[src/rtl/axis_pixel_fifo_pkg.sv]
// starsoc_params: shared AXI-Stream pixel constants, beat layout and resync state encoding
package starsoc_params;
    localparam int AXIS_PIXEL_W = 24;
    typedef struct packed {
        logic                    tuser;
        logic                    tlast;
        logic [AXIS_PIXEL_W-1:0] tdata;
    } axis_pixel_t;
    typedef enum logic [1:0] {SYNC_WAIT, PASS, DROP} axis_sync_state_t;
endpackage

[src/rtl/axis_fifo_mem.sv]
// axis_fifo_mem: DEPTH x W dual-port RAM with synchronous write and asynchronous read
module axis_fifo_mem #(
    parameter int DEPTH = 16,
    parameter int W     = 26
) (
    input  logic                     i_clk,
    input  logic                     i_we,
    input  logic [$clog2(DEPTH)-1:0] i_waddr,
    input  logic [W-1:0]             i_wdata,
    input  logic [$clog2(DEPTH)-1:0] i_raddr,
    output logic [W-1:0]             o_rdata
);
    logic [W-1:0] r_mem [DEPTH];
    always_ff @(posedge i_clk)
        if (i_we) r_mem[i_waddr] <= i_wdata;
    assign o_rdata = r_mem[i_raddr];
endmodule

[src/rtl/axis_pixel_fifo.sv]
// axis_pixel_fifo: FWFT AXI-Stream pixel FIFO with loss accounting; define AXIS_FIFO_FRAME_RESYNC_EN
// to drop input after a loss until the next start-of-frame beat.
module axis_pixel_fifo
    import starsoc_params::*;
#(
    parameter int DEPTH  = 16,
    parameter int DATA_W = AXIS_PIXEL_W
) (
    input  logic                       pixel_clk,
    input  logic                       reset,
    input  logic [DATA_W-1:0]          s_tdata,
    input  logic                       s_tvalid,
    input  logic                       s_tuser,
    input  logic                       s_tlast,
    output logic                       s_tready,
    output logic [DATA_W-1:0]          m_tdata,
    output logic                       m_tvalid,
    output logic                       m_tuser,
    output logic                       m_tlast,
    input  logic                       m_tready,
    output logic [$clog2(DEPTH):0]     level,
    output logic                       overflow,
    output logic [15:0]                drop_count,
    input  logic                       clr_err
);
    localparam int AW = $clog2(DEPTH);
    logic [AW:0]       r_wptr, r_rptr, r_level, w_wptr_nxt, w_rptr_nxt;
    logic              r_full, r_overflow, w_empty, w_wr, w_rd, w_lost, w_accept;
    logic [15:0]       r_drop_count;
    logic [DATA_W+1:0] w_rdata;
    assign w_empty    = r_wptr == r_rptr;
    assign s_tready   = !r_full;
    assign m_tvalid   = !w_empty;
    assign w_wr       = s_tvalid && !r_full && w_accept;
    assign w_rd       = m_tvalid && m_tready;
    assign w_lost     = s_tvalid && r_full;
    assign w_wptr_nxt = r_wptr + (AW+1)'(w_wr);
    assign w_rptr_nxt = r_rptr + (AW+1)'(w_rd);
    assign {m_tuser, m_tlast, m_tdata} = w_empty ? '0 : w_rdata;
    assign level      = r_level;
    assign overflow   = r_overflow;
    assign drop_count = r_drop_count;
`ifdef AXIS_FIFO_FRAME_RESYNC_EN
    axis_sync_state_t r_state;
    // Only a start-of-frame beat may leave SYNC_WAIT/DROP; a loss in PASS forces DROP.
    assign w_accept = r_state == PASS || s_tuser;
    always_ff @(posedge pixel_clk)
        if (reset) r_state <= SYNC_WAIT;
        else if (s_tvalid) r_state <= r_full ? (r_state == SYNC_WAIT ? SYNC_WAIT : DROP) : (w_accept ? PASS : r_state);
`else
    assign w_accept = 1'b1;
`endif
    axis_fifo_mem #(.DEPTH(DEPTH), .W(DATA_W + 2)) u_mem (
        .i_clk   (pixel_clk),
        .i_we    (w_wr),
        .i_waddr (r_wptr[AW-1:0]),
        .i_wdata ({s_tuser, s_tlast, s_tdata}),
        .i_raddr (r_rptr[AW-1:0]),
        .o_rdata (w_rdata)
    );
    always_ff @(posedge pixel_clk) begin
        if (reset) begin
            r_wptr       <= '0;
            r_rptr       <= '0;
            r_level      <= '0;
            r_full       <= 1'b0;
            r_overflow   <= 1'b0;
            r_drop_count <= '0;
        end else begin
            r_wptr  <= w_wptr_nxt;
            r_rptr  <= w_rptr_nxt;
            r_level <= r_level + (AW+1)'(w_wr) - (AW+1)'(w_rd);
            r_full  <= (w_wptr_nxt ^ w_rptr_nxt) == {1'b1, {AW{1'b0}}};
            if (clr_err) begin
                r_overflow   <= 1'b0;
                r_drop_count <= '0;
            end else if (w_lost) begin
                r_overflow <= 1'b1;
                if (r_drop_count != 16'hFFFF) r_drop_count <= r_drop_count + 16'd1;
            end
        end
    end
endmodule

[config.mk]
export PLATFORM = ihp-sg13g2
export DESIGN_NAME = axis_pixel_fifo
export DESIGN_NICKNAME = d
export VERILOG_FILES = /design/src/rtl/axis_pixel_fifo_pkg.sv /design/src/rtl/axis_fifo_mem.sv /design/src/rtl/axis_pixel_fifo.sv
export SDC_FILE = /design/constraint.sdc
export NUM_CORES = 1
export LEC_CHECK = 0
export ABC_AREA = 1
export CELL_PAD_IN_SITES_DETAIL_PLACEMENT = 0
export CELL_PAD_IN_SITES_GLOBAL_PLACEMENT = 1
export CORE_MARGIN = 22
export CORE_UTILIZATION = 25
export CTS_CLUSTER_DIAMETER = 100
export CTS_CLUSTER_SIZE = 6
export DETAILED_ROUTE_END_ITERATION = 10
export DONT_BUFFER_PORTS = 1
export PLACE_DENSITY_LB_ADDON = 0.05
export SLEW_MARGIN = 20
export SYNTH_ARGS = -nofsm -noshare
export SYNTH_HDL_FRONTEND = slang
export SYNTH_HIERARCHICAL = 1
export SYNTH_SLANG_ARGS = --single-unit
[constraint.sdc]
create_clock -name pixel_clk -period 1.9 [get_ports pixel_clk]
set_clock_uncertainty 0.1 [all_clocks]
set_input_delay 0.095 -clock pixel_clk [delete_from_list [all_inputs] [get_ports pixel_clk]]
set_output_delay 0.095 -clock pixel_clk [all_outputs]
set_load 0.01 [all_outputs]
==> metrics.log <==
[metrics] remaining global-route overflow: 0
[metrics] initial antenna violation count: 1
[metrics] leakage component of the power: 7850 nW
[metrics] Metal2 Usage GRT: 15.2%
[metrics] hold worst-path end: drop_count[13]
[metrics] terminus of the critical flop-to-flop path: u_mem/r_mem[12][13]
[metrics] final design area excluding fillers: 52400 µm²
[metrics] area added between synthesis and finish: 19.6%
[metrics] starting density of the core: 25.2%
[metrics] maximum number of pins on one net before global-route repair: 17
[metrics] Max Clock Freq: 564 MHz
[metrics] fraction of Metal3 tracks used by global routing: 11.4%
[metrics] average size of a mapped cell: 16.0 µm²
[metrics] number of synthesized register bits: 449
[metrics] DRC errors left: 0
[metrics] hold depth: 4
[metrics] register-to-register setup slack: 0.19 ns
[metrics] final worst-path cycle share: 93.3%
[metrics] non-filler cells, final: 3502
[metrics] Net Sw Power: 5.45 mW
[metrics] Metal4 Resource Use GR: 0%
[metrics] Finish-stage setup viols: 0
[metrics] core area: 174000 µm²
[metrics] post-detailed-route via-to-cell ratio: 5.42
[metrics] unrepaired setup endpoints after global routing: yes
[metrics] violated checks: fanout limit
[metrics] cell with the biggest individual delay on the critical path: dfrbpq_2
[metrics] CTS HTree Levels: 4
[metrics] status: finished, violations left
[metrics] clock network fraction of total power: 38.8%
[metrics] final critical delay including setup and external delays: 1.77 ns
[metrics] actual slew at the worst max-slew pin: 0.297 ns
[metrics] CTS Root Cell: buf_16
[metrics] proportion of layout cells with a drive suffix above 1: 13.1%
[metrics] worst rel slew slack: 88.2%
[metrics] iteration count of the initial detailed-routing pass: 4
[metrics] final core utilization: 30.1%
[metrics] Routed Antenna Nets: 0
[metrics] part of the total power dissipated in sequential elements: 50.8%
[metrics] number of buffers created by CTS: 92
[metrics] num tapcells: 0
[metrics] number of nets in the layout: 3529
[metrics] CP endpoint kind: output port
[metrics] pins over their fanout limit: 1
[metrics] I/O pin cnt: 81
[metrics] required arrival time at the worst endpoint: 1.70 ns
[metrics] Detail Placement HPWL: 81.4 mm
[metrics] Logic pwr share: 10.5%
[metrics] first-pass GRT wire length: 157 mm
[metrics] CTS tree: built
[metrics] clock latency on the worst-skew pair: 0.34 ns
[metrics] Vias: 19000
[metrics] maximum VDD drop: 12600 µV
[metrics] input/output buffers: 0
[metrics] Clk pin slew, worst setup/hold paths: 0.02 ns
[metrics] delay of the slowest cell on the worst path: 0.21 ns
[metrics] Total Negative Setup Slacks: 0 ns
[metrics] count of cell types in the netlist: 30
[metrics] Chip Height: 463 µm
[metrics] Cell Chain, Critical Path: buf_16 -> buf_4 -> buf_2 -> nor2_1 -> nand3b_1 -> nand3_1 -> nand3_1 -> nand2_2 -> nor2b_2 -> buf_4
[metrics] CP startpoint kind: register
[metrics] number of max-capacitance violations reported: 0
[metrics] count of cells along the worst register-to-register path: 9
[metrics] synthesis warning total: 4
[metrics] count of mapped cells out of synthesis: 2742
[metrics] First DRT Iteration DRCs: 646
[metrics] cell area after placement: 45900 µm²
[metrics] Max clock buf depth: 3
[metrics] path type of the worst setup path: register to output port
[metrics] number of clock sinks: 449
[metrics] peak-usage layer in the global routing report: Metal2
[metrics] post-synthesis sequential area ratio: 50.2%
[metrics] global router's overall resource usage: 6.55%
[metrics] HP Start: clr_err
[metrics] endpoint arrival time on the critical path: 1.58 ns
[metrics] # rows: 110
[metrics] worst reg2reg path startpoint: r_full
[metrics] post-synthesis instance area: 43800 µm²
[metrics] Critical Path Fanout Max: 8
[metrics] number of slew-limit violations in the final report: 0
[metrics] wire length reported by the detailed router: 108 mm
[metrics] Die Footprint: 214000 µm²
[metrics] Internal: 22.6 mW
[metrics] GPL Wtd Cong: 0.491
[metrics] Min-Delay Path Class: input port to register
[metrics] dpl cells: 3354
[metrics] horizontal extent of the die: 463 µm
[metrics] Avg WL per Cell: 31.0 µm
[metrics] via count of the first global-routing pass: 20000
[metrics] ratio of total power to cell area: 535 nW/µm²
[metrics] antenna cells: 0
[metrics] launching element of the worst setup path: r_rptr[2]
[metrics] switching share of total power: 19.4%
[metrics] final hold vios: 0
-- worst max-delay path: cells and delay by family, from the launching register on --
family                 cells  cell delay, ns
buffers and inverters      4            0.45
flip-flops                 1            0.21
AND/OR/NAND/NOR            6            0.55
-- cell type report --
type | count | area, µm²
Timing Repair Buffer | 432 | 5430
Sequential cell | 449 | 22000
Inverter | 163 | 956
Fill cell | 11800 | 122000
Tie cell | 449 | 3260
Multi-Input combinational cell | 1911 | 16400
Clock inverter | 1 | 5.44
Clock buffer | 97 | 4400
-- synthesized netlist by cell type --
library cell	count	area share, %
buf_1	34	0.56
o21ai_1	365	7.6
inv_2	5	0.083
nand2_1	718	12
inv_8	1	0.041
nor3_1	9	0.19
xnor2_1	11	0.36
buf_4	43	1.4
nor3_2	4	0.15
inv_1	155	1.9
nor2b_2	1	0.029
and2_1	4	0.083
and3_1	1	0.029
buf_8	79	4.3
nor2_2	5	0.12
nand3_1	298	6.2
nand4_1	5	0.12
inv_4	2	0.050
buf_2	19	0.39
nand2b_1	124	2.6
nor4_1	1	0.025
tiehi	2	0.033
buf_16	42	4.3
nand2_2	67	1.7
nor2b_1	32	0.66
nor2_1	139	2.3
a21oi_1	111	2.3
dfrbpq_1	449	50
xor2_1	8	0.26
nand3b_1	8	0.23
-- metrics by stage --
stage / setup WS [ns] / hold slack, ns / power, mW
6_report: 0.128 / 0.149 / 28.1
5_1_grt: -0.105 / 0.0679 / 29.2
4_1_cts: -0.0510 / 0.0568 / 28.2
3_5_place_dp: -0.136 / 0.0637 / 17.0
3_3_place_gp: -0.0376 / 0.0627 / 17.0
2_1_floorplan: 0.406 / 0.0536 / 16.1
-- logic make-up (layout without fill, tap and decap cells) --
logic type      after synthesis  after routing  synth area share [%]
other cells                   2            449                0.0331
simple gates               1416           1416                  26.2
buf+inv                     380            693                  13.1
xor+xnor                     19             19                 0.629
compound gates              476            476                  9.85
flops                       449            449                  50.2
-- how the worst max path moves through the flow --
stage / endpoint / slack [ns] / depth (start not counted)
6_report: m_tdata[22] / 0.13 / 10
5_1_grt: m_tdata[14] / -0.11 / 14
4_1_cts: m_tdata[14] / -0.05 / 14
3_5_place_dp: m_tdata[14] / -0.14 / 14
3_3_place_gp: u_mem/r_mem[15][15] / -0.04 / 8
2_1_floorplan: drop_count[1] / 0.41 / 10
-- placed cells by master (no fill, tap or decap), types with 113 or more instances in the layout --
cell      synthesis  final
nand2_1         718    672
nor2_1          139    139
tiehi             2    449
dfrbpq_1        449    446
nand2_2          67    113
nand3_1         298    298
inv_1           155    155
o21ai_1         365    365
nand2b_1        124    124
buf_1            34    208
-- power groups by stage --
stage               sequential [mW]  clock [mW]  combinational [mW]
detailed placement             14.4           0                2.61
floorplan                      14.3           0                1.89
CTS                            14.3        11.1                2.86
global route                   14.3        11.5                3.34
finish                         14.3        10.9                2.94
global placement               14.3           0                2.62
-- registers in the layout (all words and copies together), names as in the netlist --
signal,cells
u_mem/r_mem,416
drop_count,16
level,5
r_rptr,5
r_wptr,5
overflow,1
r_full,1
-- what timing repair did --
action                                  CTS  global route
endpoints found under the setup margin   43            38
setup buffers                             2            19
hold buffers                             30             0
gates resized for setup                 162           106
pin swaps                                17            47
hold endpoints to repair                239             0
gates cloned                              0             0
-- routing by layer --
layer	up-vias	routed length [µm]
Metal5	-	0
Metal4	0	701
Metal3	85	51200
Metal2	8601	56500
Metal1	10300	-
(Power assumes the default switching activity.)
